File: src/rtl/spi_pkg.sv
// Shared definitions for the SPI register-access controller: FSM states,
// command-byte bit positions and the register address width.
package spi_pkg;

    localparam int REG_ADDR_W = 6;
    localparam int RW_BIT     = 7;
    localparam int INC_BIT    = 6;

    typedef enum logic [2:0] {
        IDLE,
        CMD,
        WR_DATA,
        RD_REQ,
        RD_WAIT,
        RD_DATA
    } state_e;

endpackage

File: src/rtl/sync_2ff.sv
// Two-flop synchroniser for a single asynchronous control bit.
module sync_2ff #(
    parameter logic RESET_VAL = 1'b1
) (
    input  logic clk,
    input  logic rst,
    input  logic d_i,
    output logic q_o
);

    logic stage1_q;
    logic stage2_q;

    always_ff @(posedge clk) begin
        if (rst) begin
            stage1_q <= RESET_VAL;
            stage2_q <= RESET_VAL;
        end else begin
            stage1_q <= d_i;
            stage2_q <= stage1_q;
        end
    end

    assign q_o = stage2_q;

endmodule

File: src/rtl/spi_slave_reg_ctrl.sv
// Turns the byte stream of a byte-level SPI slave into register-bus reads and
// writes: one command byte (rw, inc, address) followed by data bytes.
module spi_slave_reg_ctrl
    import spi_pkg::*;
#(
    parameter logic [7:0] DUMMY_BYTE = 8'hA5,
    parameter int         TXN_CNT_W  = 8
) (
    input  logic                  clk,
    input  logic                  rst,
    input  logic                  enable,
    input  logic                  spi_cs,
    input  logic                  rx_valid,
    input  logic [7:0]            rx_byte,
    output logic [7:0]            tx_byte,
    output logic                  spi_en,
    output logic [REG_ADDR_W-1:0] reg_addr,
    output logic [7:0]            reg_wdata,
    output logic                  reg_we,
    output logic                  reg_re,
    input  logic [7:0]            reg_rdata,
    output logic                  busy,
    output logic                  txn_done,
    output logic [TXN_CNT_W-1:0]  txn_bytes
);

    logic                  csSync;
    logic                  csPrev_q;
    logic                  csStart;
    logic                  csEnd;
    state_e                state_q, state_d;
    logic [REG_ADDR_W-1:0] curAddr_q, curAddr_d;
    logic [REG_ADDR_W-1:0] nextAddr;
    logic                  incMode_q, incMode_d;
    logic [TXN_CNT_W-1:0]  byteCnt_q, byteCnt_d;
    logic [TXN_CNT_W-1:0]  cntSat;
    logic [7:0]            txByte_q, txByte_d;
    logic [REG_ADDR_W-1:0] regAddr_q, regAddr_d;
    logic [7:0]            regWdata_q, regWdata_d;
    logic                  regWe_q, regWe_d;
    logic                  regRe_q, regRe_d;
    logic                  txnDone_q, txnDone_d;
    logic [TXN_CNT_W-1:0]  txnBytes_q, txnBytes_d;
    logic                  spiEn_q;

    sync_2ff #(.RESET_VAL(1'b1)) u_cs_sync (
        .clk (clk),
        .rst (rst),
        .d_i (spi_cs),
        .q_o (csSync)
    );

    assign csStart  = csPrev_q & ~csSync;
    assign csEnd    = ~csPrev_q & csSync;
    assign nextAddr = curAddr_q + REG_ADDR_W'(incMode_q);
    assign cntSat   = (&byteCnt_q) ? byteCnt_q : byteCnt_q + TXN_CNT_W'(1);

    // Strobes are registered one state ahead, so reg_re is high exactly while
    // the FSM sits in RD_REQ and read data can be captured in RD_WAIT.
    always_comb begin
        state_d    = state_q;
        curAddr_d  = curAddr_q;
        incMode_d  = incMode_q;
        byteCnt_d  = byteCnt_q;
        txByte_d   = txByte_q;
        regAddr_d  = regAddr_q;
        regWdata_d = regWdata_q;
        regWe_d    = 1'b0;
        regRe_d    = 1'b0;
        txnDone_d  = 1'b0;
        txnBytes_d = txnBytes_q;

        if (state_q != IDLE && rx_valid) begin
            byteCnt_d = cntSat;
        end

        case (state_q)
            IDLE: begin
                if (csStart && enable) begin
                    state_d   = CMD;
                    txByte_d  = DUMMY_BYTE;
                    byteCnt_d = '0;
                end
            end
            CMD: begin
                if (rx_valid) begin
                    curAddr_d = rx_byte[REG_ADDR_W-1:0];
                    incMode_d = rx_byte[INC_BIT];
                    if (rx_byte[RW_BIT]) begin
                        state_d   = RD_REQ;
                        regRe_d   = 1'b1;
                        regAddr_d = rx_byte[REG_ADDR_W-1:0];
                    end else begin
                        state_d = WR_DATA;
                    end
                end
            end
            WR_DATA: begin
                if (rx_valid) begin
                    regWe_d    = 1'b1;
                    regWdata_d = rx_byte;
                    regAddr_d  = curAddr_q;
                    curAddr_d  = nextAddr;
                end
            end
            RD_REQ: begin
                state_d = RD_WAIT;
            end
            RD_WAIT: begin
                txByte_d = reg_rdata;
                state_d  = RD_DATA;
            end
            RD_DATA: begin
                if (rx_valid) begin
                    curAddr_d = nextAddr;
                    regAddr_d = nextAddr;
                    regRe_d   = 1'b1;
                    state_d   = RD_REQ;
                end
            end
            default: begin
                state_d = IDLE;
            end
        endcase

        // A byte arriving with CS rise still counts and still writes, but no new read starts.
        if (state_q != IDLE && (csEnd || !enable)) begin
            state_d    = IDLE;
            regRe_d    = 1'b0;
            txnDone_d  = 1'b1;
            txnBytes_d = byteCnt_d;
        end
    end

    always_ff @(posedge clk) begin
        if (rst) begin
            csPrev_q   <= 1'b1;
            state_q    <= IDLE;
            curAddr_q  <= '0;
            incMode_q  <= 1'b0;
            byteCnt_q  <= '0;
            txByte_q   <= DUMMY_BYTE;
            regAddr_q  <= '0;
            regWdata_q <= '0;
            regWe_q    <= 1'b0;
            regRe_q    <= 1'b0;
            txnDone_q  <= 1'b0;
            txnBytes_q <= '0;
            spiEn_q    <= 1'b0;
        end else begin
            csPrev_q   <= csSync;
            state_q    <= state_d;
            curAddr_q  <= curAddr_d;
            incMode_q  <= incMode_d;
            byteCnt_q  <= byteCnt_d;
            txByte_q   <= txByte_d;
            regAddr_q  <= regAddr_d;
            regWdata_q <= regWdata_d;
            regWe_q    <= regWe_d;
            regRe_q    <= regRe_d;
            txnDone_q  <= txnDone_d;
            txnBytes_q <= txnBytes_d;
            spiEn_q    <= enable;
        end
    end

    assign tx_byte   = txByte_q;
    assign spi_en    = spiEn_q;
    assign reg_addr  = regAddr_q;
    assign reg_wdata = regWdata_q;
    assign reg_we    = regWe_q;
    assign reg_re    = regRe_q;
    assign busy      = (state_q != IDLE);
    assign txn_done  = txnDone_q;
    assign txn_bytes = txnBytes_q;

endmodule
File: config.mk
export PLATFORM = asap7
export DESIGN_NAME = spi_slave_reg_ctrl
export DESIGN_NICKNAME = d
export VERILOG_FILES = /design/src/rtl/spi_pkg.sv /design/src/rtl/sync_2ff.sv /design/src/rtl/spi_slave_reg_ctrl.sv
export SDC_FILE = /design/constraint.sdc
export NUM_CORES = 1
export LEC_CHECK = 0
export BUFFER_PORTS_ARGS = -buffer_cell BUFx4_ASAP7_75t_R
export CORE_ASPECT_RATIO = 2
export CORE_MARGIN = 2
export CORE_UTILIZATION = 30
export CORNER = TC
export DETAILED_ROUTE_END_ITERATION = 8
export PLACE_DENSITY = 0.57
export SLEW_MARGIN = 15
export SYNTH_ARGS = -nofsm -noshare
export SYNTH_HDL_FRONTEND = slang
export SYNTH_SLANG_ARGS = --single-unit
File: constraint.sdc
# times in ps, capacitances in fF
create_clock -name clk -period 290 [get_ports clk]
set_input_delay 29 -clock clk [delete_from_list [all_inputs] [get_ports clk]]
set_output_delay 29 -clock clk [all_outputs]
set_load 0.5 [all_outputs]
==> run_results.csv, run 1 <==
group,metric,value,unit
final_layout,finalNetCount,399,
route,route.antenna.remaining_nets,0,
yosys,ys_warn_count,1,
placed_design,gp_congestion,0.552,
cts,holdBufCountCts,7,
final_layout,layout_common_cells,"60 x BUFx4_ASAP7_75t_R, 55 x DFFHQNx1_ASAP7_75t_R, 54 x INVx1_ASAP7_75t_R, 25 x NAND2x1_ASAP7_75t_R, 21 x AO21x1_ASAP7_75t_R",
cts,clockRootBuffer,"BUFx4_ASAP7_75t_R",
yosys,yosys_register_bits,55,
final_layout,drive_above_1_share,37.5,%
sta,fmax,3610,MHz
yosys,yosys.cell_types.count,31,
sta,hold_violations,0,
route,routedWlPerCell,1.80,um
global_routing,global_route_wire_length_before_repair,1.42,mm
setup_path,worst_path_max_delay_cell,"DFFHQNx1_ASAP7_75t_R",
placed_design,place_hpwl,732,um
yosys,synth_nets,333,
cts,h-tree-depth,2,
sta,final.period_utilization,95.4,%
cts,clock_latency,60,ps
floorplanning,floorplan_die_area,243,sq um
setup_path,cp-end-kind,"flop",
sta,final.setup.worst_slack,13.3,ps
placed_design,port_buffers,55,
global_routing,via_count_of_the_first_global_routing_pass,2743,
route,routed-via-count,2791,
final_layout,diodes,0,
cts,post_cts.repair.setup_buffers,0,
setup_path,worst-path-max-fanout,9,
floorplanning,die-height,20.1,um
placed_design,dpl_worst_slack,17.8,ps
sta,grt_setup_unrepaired,"false",
yosys,synthDominantCellAreaShare,41.2,%
yosys,syn-cell-area,39.0,sq um
setup_path,r2r.worst_path.cells,7,
setup_path,crit_path_category,"reg -> reg",
outcome,status,"complete, no violations",
cts,tritoncts,"built",
cts,cts_resized,0,
cts,cts_buffer_count,5,
pwr,leakagePower,48.6,nW
route,via_per_inst,5.62,
yosys,netlist.top_cell.by_area,"DFFHQNx1_ASAP7_75t_R",
cts,clk_path_buf_depth,2,
yosys,synth_area_leaders,"DFFHQNx1_ASAP7_75t_R 41%, INVx1_ASAP7_75t_R 6.1%, OA211x2_ASAP7_75t_R 6.0%",
floorplanning,initial_utilization,30.6,%
sta,setup_viol,0,
route,finalWirelength,897,um
sta,max_slew_margin,66.2,%
route,first_iter_violations,114,
sta,final.setup_skew,4.17,ps
floorplanning,core_region,127,sq um
global_routing,maximum_number_of_pins_on_one_net_before_global_route_repair,22,
setup_path,critPathLaunch,"state_q[0]",
yosys,synth_seq_area_share,41.2,%
yosys,avgSynthCellArea,0.125,sq um
route,drc_errors,0,
final_layout,layout.cells.most_common,"BUFx4_ASAP7_75t_R",
yosys,syn_inst,312,
min_path,holdCritStartpoint,"rx_byte[6]",
setup_path,timing.critical_path.slowest_cell_delay,63,ps
sta,drv_slew,0,
sta,time_the_worst_path_needs_with_i_o_delays_and_setup,277,ps
sta,final.setup.tns,0,ps
setup_path,crit_arrival,322,ps
min_path,hold_path_class,"in -> reg",
setup_path,regToRegStartpoint,"state_q[0]",
final_layout,area_growth,26.1,%
min_path,min_delay_path_depth,2,
floorplanning,num_rows,59,
route,first_pass_iters,3,
setup_path,worst-endpoint-required,336,ps
sta,worst-slew-pin-transition,108,ps
pwr,vdd_ir_drop_max,0.00310,V
global_routing,gr-total-overflow,0,
cts,cts.sink_count,55,
cts,clk_transition_reported_paths,32,ps
global_routing,groute.usage.overall,4.58,%
pwr,power-per-cell-area,10100,nW/um^2
flow_run,max_cap_violations,0,
setup_path,critPathLaunchType,"flop",
floorplanning,num_io_pins,56,
floorplanning,die_x,12.1,um
setup_path,path_cells,"BUFx3, AND3x4, INVx2, OA211x2, NAND2x1, XNOR2x2, OAI22x1",
==> worst max-delay path, delay by kind of cell (launching register included) <==
| family | cells | cell delay (ps) |
|---|---|---|
| flops | 1 | 63 |
| xor+xnor | 1 | 41 |
| simple gates | 2 | 55 |
| buf+inv | 2 | 44 |
| compound gates | 2 | 57 |
==> state kept, by name, summed over array words and instances (netlist names), 3 cells and up <==
name,count
state_q,3
tx_byte,8
byteCnt_q,8
reg_wdata,8
reg_addr,6
txn_bytes,8
curAddr_q,6
==> layer usage <==
metal | track usage [%] | part of all wire, % | wire (um) | up-vias
M3 | 10.7 | 55 | 497 | 111
M7 | 0 | 0 | 0 | -
M6 | 0 | 0 | 0 | 0
M2 | 7.85 | 34 | 303 | 1459
M4 | 1.62 | 6.0 | 54 | 40
M5 | 1.84 | 4.6 | 41 | 0
M1 | - | - | - | 1181
==> synthesized netlist by cell type (all sizes together) <==
library cell / number
AO21: 21
AND2: 8
OA21: 18
OAI22: 5
XNOR2: 3
AND3: 21
OR3: 7
AO32: 3
OA211: 20
DFFHQN: 55
NAND2: 25
OR5: 2
OA22: 1
AO221: 9
AOI221: 1
AND4: 2
AOI211: 2
NOR3: 1
OR2: 6
OAI21: 4
NOR2: 17
BUF: 18
OR4: 3
INV: 55
AOI21: 5
==> report_power, final <==
| group | switching [mW] | internal, mW | leakage, nW |
|---|---|---|---|
| Sequential | 0.00748 | 0.243 | 12.0 |
| Clock | 0.0751 | 0.0395 | 0.921 |
| Combinational | 0.0647 | 0.0650 | 35.6 |
==> cells by family after synthesis <==
group	Yosys count	synth area share, %
buffers and inverters	73	10.0
flip-flops	55	41.2
AO/OA/AOI/OAI	89	26.0
XOR/XNOR	3	1.27
AND/OR/NAND/NOR	92	21.5
==> worst paths after layout <==
check,end,slack [ps]
worst max-delay path,txn_bytes[1],13
worst min-delay path,incMode_q,5
worst max register to register,txn_bytes[1],13
worst min register to register,u_cs_sync.q_o,43
==> final cells by class <==
cell class                 instances  area (sq um)
tap                              118          3.44
clock inverter                     2         0.204
timing repair buffer              77          7.44
inverter                          55          2.42
clock buffer                       6         0.583
fill                             660          78.2
multi-input combinational        184          19.0
sequential                        55          16.0
==> through the flow <==
stage / util (%) / total power, mW / instance area [sq um] / hold WS (ps) / std cells
after floorplan: - / 0.354 / 39.0 / 36.0 / 312
after global placement: 37.6 / 0.390 / 47.8 / 47.0 / 482
after detailed placement: 37.6 / 0.390 / 47.8 / 46.9 / 482
after CTS: 38.6 / 0.501 / 49.1 / 2.41 / 497
after global routing: 38.6 / 0.513 / 49.1 / 0.370 / 497
final: 38.6 / 0.495 / 49.1 / 4.59 / 497
Note: power is estimated with default switching activity, not from simulation.
==> run 2: changes to the inputs <==
Settings changed: ABC_AREA from default to 1.
==> run 2 against run 1 <==
Against the previous run: non-clock buffer count fell by 4; register-to-register slack gained 9 ps; maximum frequency rose by 3.3%; largest cell class unchanged.
==> run_results.csv, run 2 <==
group,metric,value,unit
outcome,status,"complete, no violations",
pwr,vdd_ir_drop_max,0.00307,V
yosys,synth.cells.most_frequent,"62 x INVx1_ASAP7_75t_R, 55 x DFFHQNx1_ASAP7_75t_R, 39 x NAND2x1_ASAP7_75t_R",
final_layout,drive_above_1_share,31.0,%
yosys,synth_nets,355,
yosys,avgSynthCellArea,0.123,sq um
sta,final.setup.tns,0,ps
floorplanning,die-height,20.5,um
sta,setup_viol,0,
route,drc_errors,0,
route,routed-via-count,2851,
placed_design,gp_congestion,0.544,
pwr,internal_power,455,uW
sta,worst-slew-pin-transition,93.8,ps
yosys,synth_area_leaders,"DFFHQNx1_ASAP7_75t_R 39%, NAND2x1_ASAP7_75t_R 8.3%, NOR2x1_ASAP7_75t_R 7.7%",
yosys,synth_seq_area_share,39.1,%
sta,hold_violations,0,
final_layout,layout.cells.most_common,"INVx1_ASAP7_75t_R",
yosys,top_count_cell_post_synth,"INVx1_ASAP7_75t_R",
setup_path,r2r.worst_path.cells,7,
cts,clock_latency,61,ps
route,first_pass_iters,2,
global_routing,global_route_wire_length_before_repair,1.43,mm
min_path,min_delay_path_depth,2,
final_layout,diodes,0,
route,m2_length,282,um
pwr,seq_power_share,43.3,%
yosys,syn_inst,334,
sta,max_slew_margin,70.7,%
yosys,syn-cell-area,41.1,sq um
cts,clockRootBuffer,"BUFx4_ASAP7_75t_R",
placed_design,port_buffers,55,
yosys,synthDominantCellAreaShare,39.1,%
final_layout,layout_common_cells,"62 x INVx1_ASAP7_75t_R, 60 x BUFx4_ASAP7_75t_R, 55 x DFFHQNx1_ASAP7_75t_R, 39 x NAND2x1_ASAP7_75t_R, 36 x NOR2x1_ASAP7_75t_R",
cts,cts_buffer_count,5,
cts,cts_resized,0,
final_layout,multi_input_area,21.3,sq um
setup_path,reg2reg_slack,22,ps
cts,tritoncts,"built",
setup_path,crit_arrival,314,ps
cts,clk_transition_reported_paths,30,ps
setup_path,timing.critical_path.slowest_cell_delay,68,ps
setup_path,worst-endpoint-required,337,ps
pwr,switching_share,32.0,%
setup_path,path_cells,"NAND2x1, NOR2x1, NAND2x1, INVx1, AOI21x1, OAI21x1, OAI21x1",
setup_path,worst-path-max-fanout,5,
min_path,holdCritStartpoint,"rx_byte[6]",
pwr,power.combinational.fraction,33.2,%
setup_path,crit_path_category,"reg -> reg",
final_layout,seqCellArea,16.0,sq um
yosys,synth_ff_type,"DFFHQNx1_ASAP7_75t_R",
yosys,yosys_register_bits,55,
sta,drv_slew,0,
placed_design,place_hpwl,759,um
final_layout,finalNetCount,426,
sta,final.setup_skew,4.02,ps
setup_path,regToRegStartpoint,"state_q[0]",
min_path,hold_path_class,"in -> reg",
yosys,ys_async_sr_fraction,0,%
yosys,ys_warn_count,1,
setup_path,cp-end-kind,"flop",
route,finalWirelength,915,um
route,detailroute.wirelength.m3,544,um
yosys,netlist.top_cell.by_area,"DFFHQNx1_ASAP7_75t_R",
final_layout,area_growth,26.9,%
route,route.antenna.remaining_nets,0,
global_routing,gr-total-overflow,0,
pwr,design_power_total,669,uW
pwr,share_clk_of_total_power,23.5,%
setup_path,worst_path_max_delay_cell,"DFFHQNx1_ASAP7_75t_R",
global_routing,via_count_of_the_first_global_routing_pass,2841,
final_layout,final.fill_count,723,
floorplanning,die_x,12.3,um
sta,final.period_utilization,92.4,%
route,routedWlPerCell,1.74,um
pwr,leakagePower,50.3,nW
cts,cts.sink_count,55,
floorplanning,initial_utilization,30.9,%
sta,time_the_worst_path_needs_with_i_o_delays_and_setup,268,ps
global_routing,maximum_number_of_pins_on_one_net_before_global_route_repair,20,
route,first_iter_violations,25,
floorplanning,num_io_pins,56,
floorplanning,floorplan_die_area,252,sq um
cts,clk_path_buf_depth,2,
sta,grt_setup_unrepaired,"false",
pwr,power-per-cell-area,12800,nW/um^2
floorplanning,num_rows,60,
yosys,yosys.cell_types.count,28,
sta,fmax,3730,MHz
flow_run,max_cap_violations,0,
global_routing,groute.usage.overall,4.49,%
min_path,hold_path_end,"incMode_q",
cts,h-tree-depth,2,
route,via_per_inst,5.42,
setup_path,critPathLaunchType,"flop",
pwr,switching_power,214,uW
setup_path,r2r_end,"txn_bytes[2]",
route,dr_wl_m4,48,um
floorplanning,core_region,133,sq um
## run 2: cell count changes after synthesis, moves of 7 or more
cell,delta
AO221x1_ASAP7_75t_R,-9
AND3x1_ASAP7_75t_R,-15
BUFx2_ASAP7_75t_R,-7
NOR2x1_ASAP7_75t_R,+19
AOI21x1_ASAP7_75t_R,+10
NAND2x1_ASAP7_75t_R,+14
INVx1_ASAP7_75t_R,+8
OA211x2_ASAP7_75t_R,-10
OAI21x1_ASAP7_75t_R,+22
## run 2: final cells by class
type | count | area share (%)
Clock buffer | 8 | 2.35
Inverter | 65 | 5.65
Multi-Input combinational cell | 205 | 40.9
Sequential cell | 55 | 30.8
Tap cell | 120 | 6.72
Timing Repair Buffer | 73 | 13.6
## run 2: per-stage QoR
| stage | util, % | hold slack (ps) | worst slack [ps] | instance area [sq um] | std cells |
|---|---|---|---|---|---|
| after floorplan | - | 35.7 | 17.7 | 41.1 | 334 |
| after global placement | 37.9 | 46.1 | 27.6 | 50.4 | 512 |
| after detailed placement | 37.9 | 46.2 | 23.0 | 50.4 | 512 |
| after CTS | 39.2 | 2.62 | 20.4 | 52.1 | 526 |
| after global routing | 39.2 | 1.23 | 6.51 | 52.1 | 526 |
| final | 39.2 | 4.94 | 22.2 | 52.1 | 526 |
## run 2: timing repair
| item | CTS | global route |
|---|---|---|
| hold endpoints to repair | 6 | 0 |
| setup buffers | 0 | 0 |
| hold buffers | 6 | 0 |
## run 2: power by group through the flow
stage | Clock [mW] | Combinational (mW) | Sequential (mW)
5_1_grt | 0.166 | 0.235 | 0.292
2_1_floorplan | 0 | 0.163 | 0.299
3_5_place_dp | 0 | 0.224 | 0.301
6_report | 0.157 | 0.222 | 0.290
4_1_cts | 0.161 | 0.226 | 0.290
3_3_place_gp | 0 | 0.223 | 0.300
## run 2: how the worst max path moves through the flow
| stage | endpoint | cells after the start | from |
|---|---|---|---|
| after floorplan | txn_bytes[1] | 7 | state_q[0] |
| after global placement | txn_bytes[0] | 7 | state_q[0] |
| after detailed placement | txn_bytes[2] | 7 | state_q[0] |
| after CTS | txn_bytes[2] | 7 | state_q[0] |
| after global routing | txn_bytes[2] | 7 | state_q[0] |
| final | txn_bytes[2] | 7 | state_q[0] |
## run 2: layer usage
metal	share of wire [%]	up-vias	global-route usage (%)
M5	4.5	0	2.01
M7	0	-	0
M6	0	0	0
M1	-	1200	-
M4	5.2	37	1.06
M2	31	1522	7.19
M3	59	92	11.1
## run 2: kinds of logic (layout without fill, tap and decap cells)
kind of cell / after synthesis / count (layout) / synth area share [%]
buffers and inverters: 74 / 146 / 9.06
XOR/XNOR: 6 / 6 / 2.34
flip-flops: 55 / 55 / 39.1
AND/OR/NAND/NOR: 106 / 106 / 24.5
AO/OA/AOI/OAI: 93 / 93 / 25.0
## run 2: worst max-delay path, delay by kind of cell, from the launching register on
family                 cells  cell delay, ps
AO/OA/AOI/OAI              3              59
buffers and inverters      1              37
flip-flops                 1              68
AND/OR/NAND/NOR            3              89
==> run 3: changes to the inputs <==
Settings changed: PLACE_DENSITY 0.57 to default, PLACE_DENSITY_LB_ADDON from default to 0.12.
==> run 3 against run 2 <==
Against the previous run: hold slack got worse by 0.76 ps; clock-buffer cell count is 1 lower; sequential share of layout area rose by 0.23 points; critical path depth is 3 lower; setup slack worse by 1.2 ps; via count is 1.6% lower; maximum frequency shrank 0.46%; first-iteration DRC count rose by 110%; utilization shrank 0.30 points; clock skew about the same; register-to-register slack barely moved; critical path type is now reg -> out; largest cell class unchanged.
==> run_results.csv, run 3 (synthesis gave the netlist of run 2 again) <==
group,metric,value,unit
setup_path,cp-end-kind,"output pin",
cts,clockRootBuffer,"BUFx4_ASAP7_75t_R",
pwr,seq_power_share,45.7,%
sta,final.setup_skew,4.04,ps
placed_design,port_buffers,55,
sta,hold_violations,0,
floorplanning,num_io_pins,56,
sta,setup_viol,0,
final_layout,layout.cells.most_common,"INVx1_ASAP7_75t_R",
route,routedWlPerCell,1.84,um
setup_path,r2r.worst_path.cells,7,
placed_design,place_hpwl,815,um
final_layout,layout_common_cells,"62 x INVx1_ASAP7_75t_R, 60 x BUFx4_ASAP7_75t_R, 55 x DFFHQNx1_ASAP7_75t_R, 39 x NAND2x1_ASAP7_75t_R, 36 x NOR2x1_ASAP7_75t_R",
route,finalWirelength,965,um
global_routing,maximum_number_of_pins_on_one_net_before_global_route_repair,21,
setup_path,path_cells,"NAND2x1, NOR2x1, INVx2, BUFx4",
placed_design,area_post_placement,50.4,sq um
route,first_pass_iters,4,
global_routing,gr-total-overflow,0,
cts,tritoncts,"built",
final_layout,area_growth,26.0,%
sta,time_the_worst_path_needs_with_i_o_delays_and_setup,269,ps
final_layout,diodes,0,
min_path,min_delay_path_depth,2,
cts,h-tree-depth,2,
sta,max_slew_margin,73.3,%
pwr,share_clk_of_total_power,19.3,%
cts,clock_latency,60,ps
global_routing,via_count_of_the_first_global_routing_pass,2932,
setup_path,crit_path_category,"reg -> out",
pwr,power-per-cell-area,12300,nW/um^2
cts,cts.sink_count,55,
sta,drv_slew,0,
route,routed-via-count,2805,
floorplanning,die_x,12.3,um
sta,final.setup.tns,0,ps
floorplanning,floorplan_die_area,252,sq um
sta,fmax,3720,MHz
placed_design,gp_congestion,0.527,
min_path,hold_path_class,"in -> reg",
route,first_iter_violations,53,
cts,clk_transition_reported_paths,31,ps
pwr,vdd_ir_drop_max,0.00335,V
global_routing,groute.usage.overall,4.79,%
route,via_per_inst,5.34,
route,route.antenna.remaining_nets,0,
sta,grt_setup_unrepaired,"false",
cts,post_cts.repair.setup_buffers,0,
final_layout,multi_input_area,21.3,sq um
final_layout,final.fill_count,689,
setup_path,crit_arrival,240,ps
setup_path,worst-endpoint-required,261,ps
cts,cts_buffer_count,5,
outcome,status,"complete, no violations",
setup_path,worst-path-max-fanout,4,
final_layout,drive_above_1_share,30.9,%
setup_path,critPathLaunchType,"flop",
pwr,switching_power,212,uW
floorplanning,die-height,20.5,um
pwr,internal_power,423,uW
sta,worst-slew-pin-transition,85.6,ps
setup_path,timing.critical_path.slowest_cell_delay,75,ps
setup_path,worst_path_max_delay_cell,"DFFHQNx1_ASAP7_75t_R",
final_layout,finalNetCount,426,
cts,clk_path_buf_depth,2,
final_layout,finalInstanceArea,51.7,sq um
floorplanning,initial_utilization,30.9,%
final_layout,seqCellArea,16.0,sq um
pwr,power.combinational.fraction,35.0,%
pwr,leakagePower,49.8,nW
floorplanning,num_rows,60,
flow_run,max_cap_violations,0,
pwr,switching_share,33.3,%
global_routing,global_route_wire_length_before_repair,1.51,mm
sta,final.period_utilization,92.8,%
route,drc_errors,0,
floorplanning,core_region,133,sq um
-- run 3: cell types whose count changed in the layout (fill, tap and decap cells not counted), sizes merged --
cell | before | now
BUF | 81 | 80
-- run 3: timing repair --
action | in CTS | in global routing
endpoints found under the hold margin | 6 | 0
hold buffers | 6 | 0
resized for setup | 0 | 0
-- run 3: area by class of cell --
| type | instances | share of cell area [%] |
|---|---|---|
| timing repair buffer | 73 | 13.7 |
| inverter | 65 | 5.69 |
| tap | 120 | 6.77 |
| sequential | 55 | 31.0 |
| multi-input combinational | 205 | 41.2 |
| clock buffer | 7 | 1.61 |
-- run 3: worst paths after layout --
check	from	to	slack, ps
max	state_q[1]	busy	21
min	rx_byte[4]	reg_wdata[4]	4
max reg2reg	state_q[2]	curAddr_q[5]	22
min reg2reg	u_cs_sync.stage1_q	u_cs_sync.q_o	43
-- run 3: power by group through the flow --
stage,Combinational [mW],Sequential [mW],Clock (mW)
final,0.222,0.291,0.122
after global routing,0.235,0.292,0.132
after CTS,0.226,0.291,0.127
after detailed placement,0.224,0.301,0
after global placement,0.224,0.301,0
after floorplan,0.163,0.299,0
-- run 3: stage by stage --
stage / total power, mW / worst slack, ps / hold WS (ps) / utilization (%) / instances
floorplan: 0.461 / 17.7 / 35.7 / - / 334
global placement: 0.525 / 17.0 / 46.0 / 37.9 / 512
detailed placement: 0.525 / 18.3 / 46.2 / 37.9 / 512
CTS: 0.644 / 18.0 / 3.48 / 38.9 / 525
global route: 0.659 / 6.27 / 0.416 / 38.9 / 525
finish: 0.635 / 20.9 / 4.18 / 38.9 / 525
-- run 3: metal layers --
layer	part of all wire, %	vias up	wire length (um)	GRT usage [%]
M3	61	88	588	12.2
M6	0	0	0	0
M2	28	1459	268	6.77
M1	-	1199	-	-
M7	0	-	0	0
M4	3.5	57	34	1.07
M5	7.7	2	74	2.65
-- run 3: critical path, delay by kind of cell, from the launching register on --
kind / cells / cell delay, ps
buf+inv: 2 / 43
flops: 1 / 75
simple gates: 2 / 62
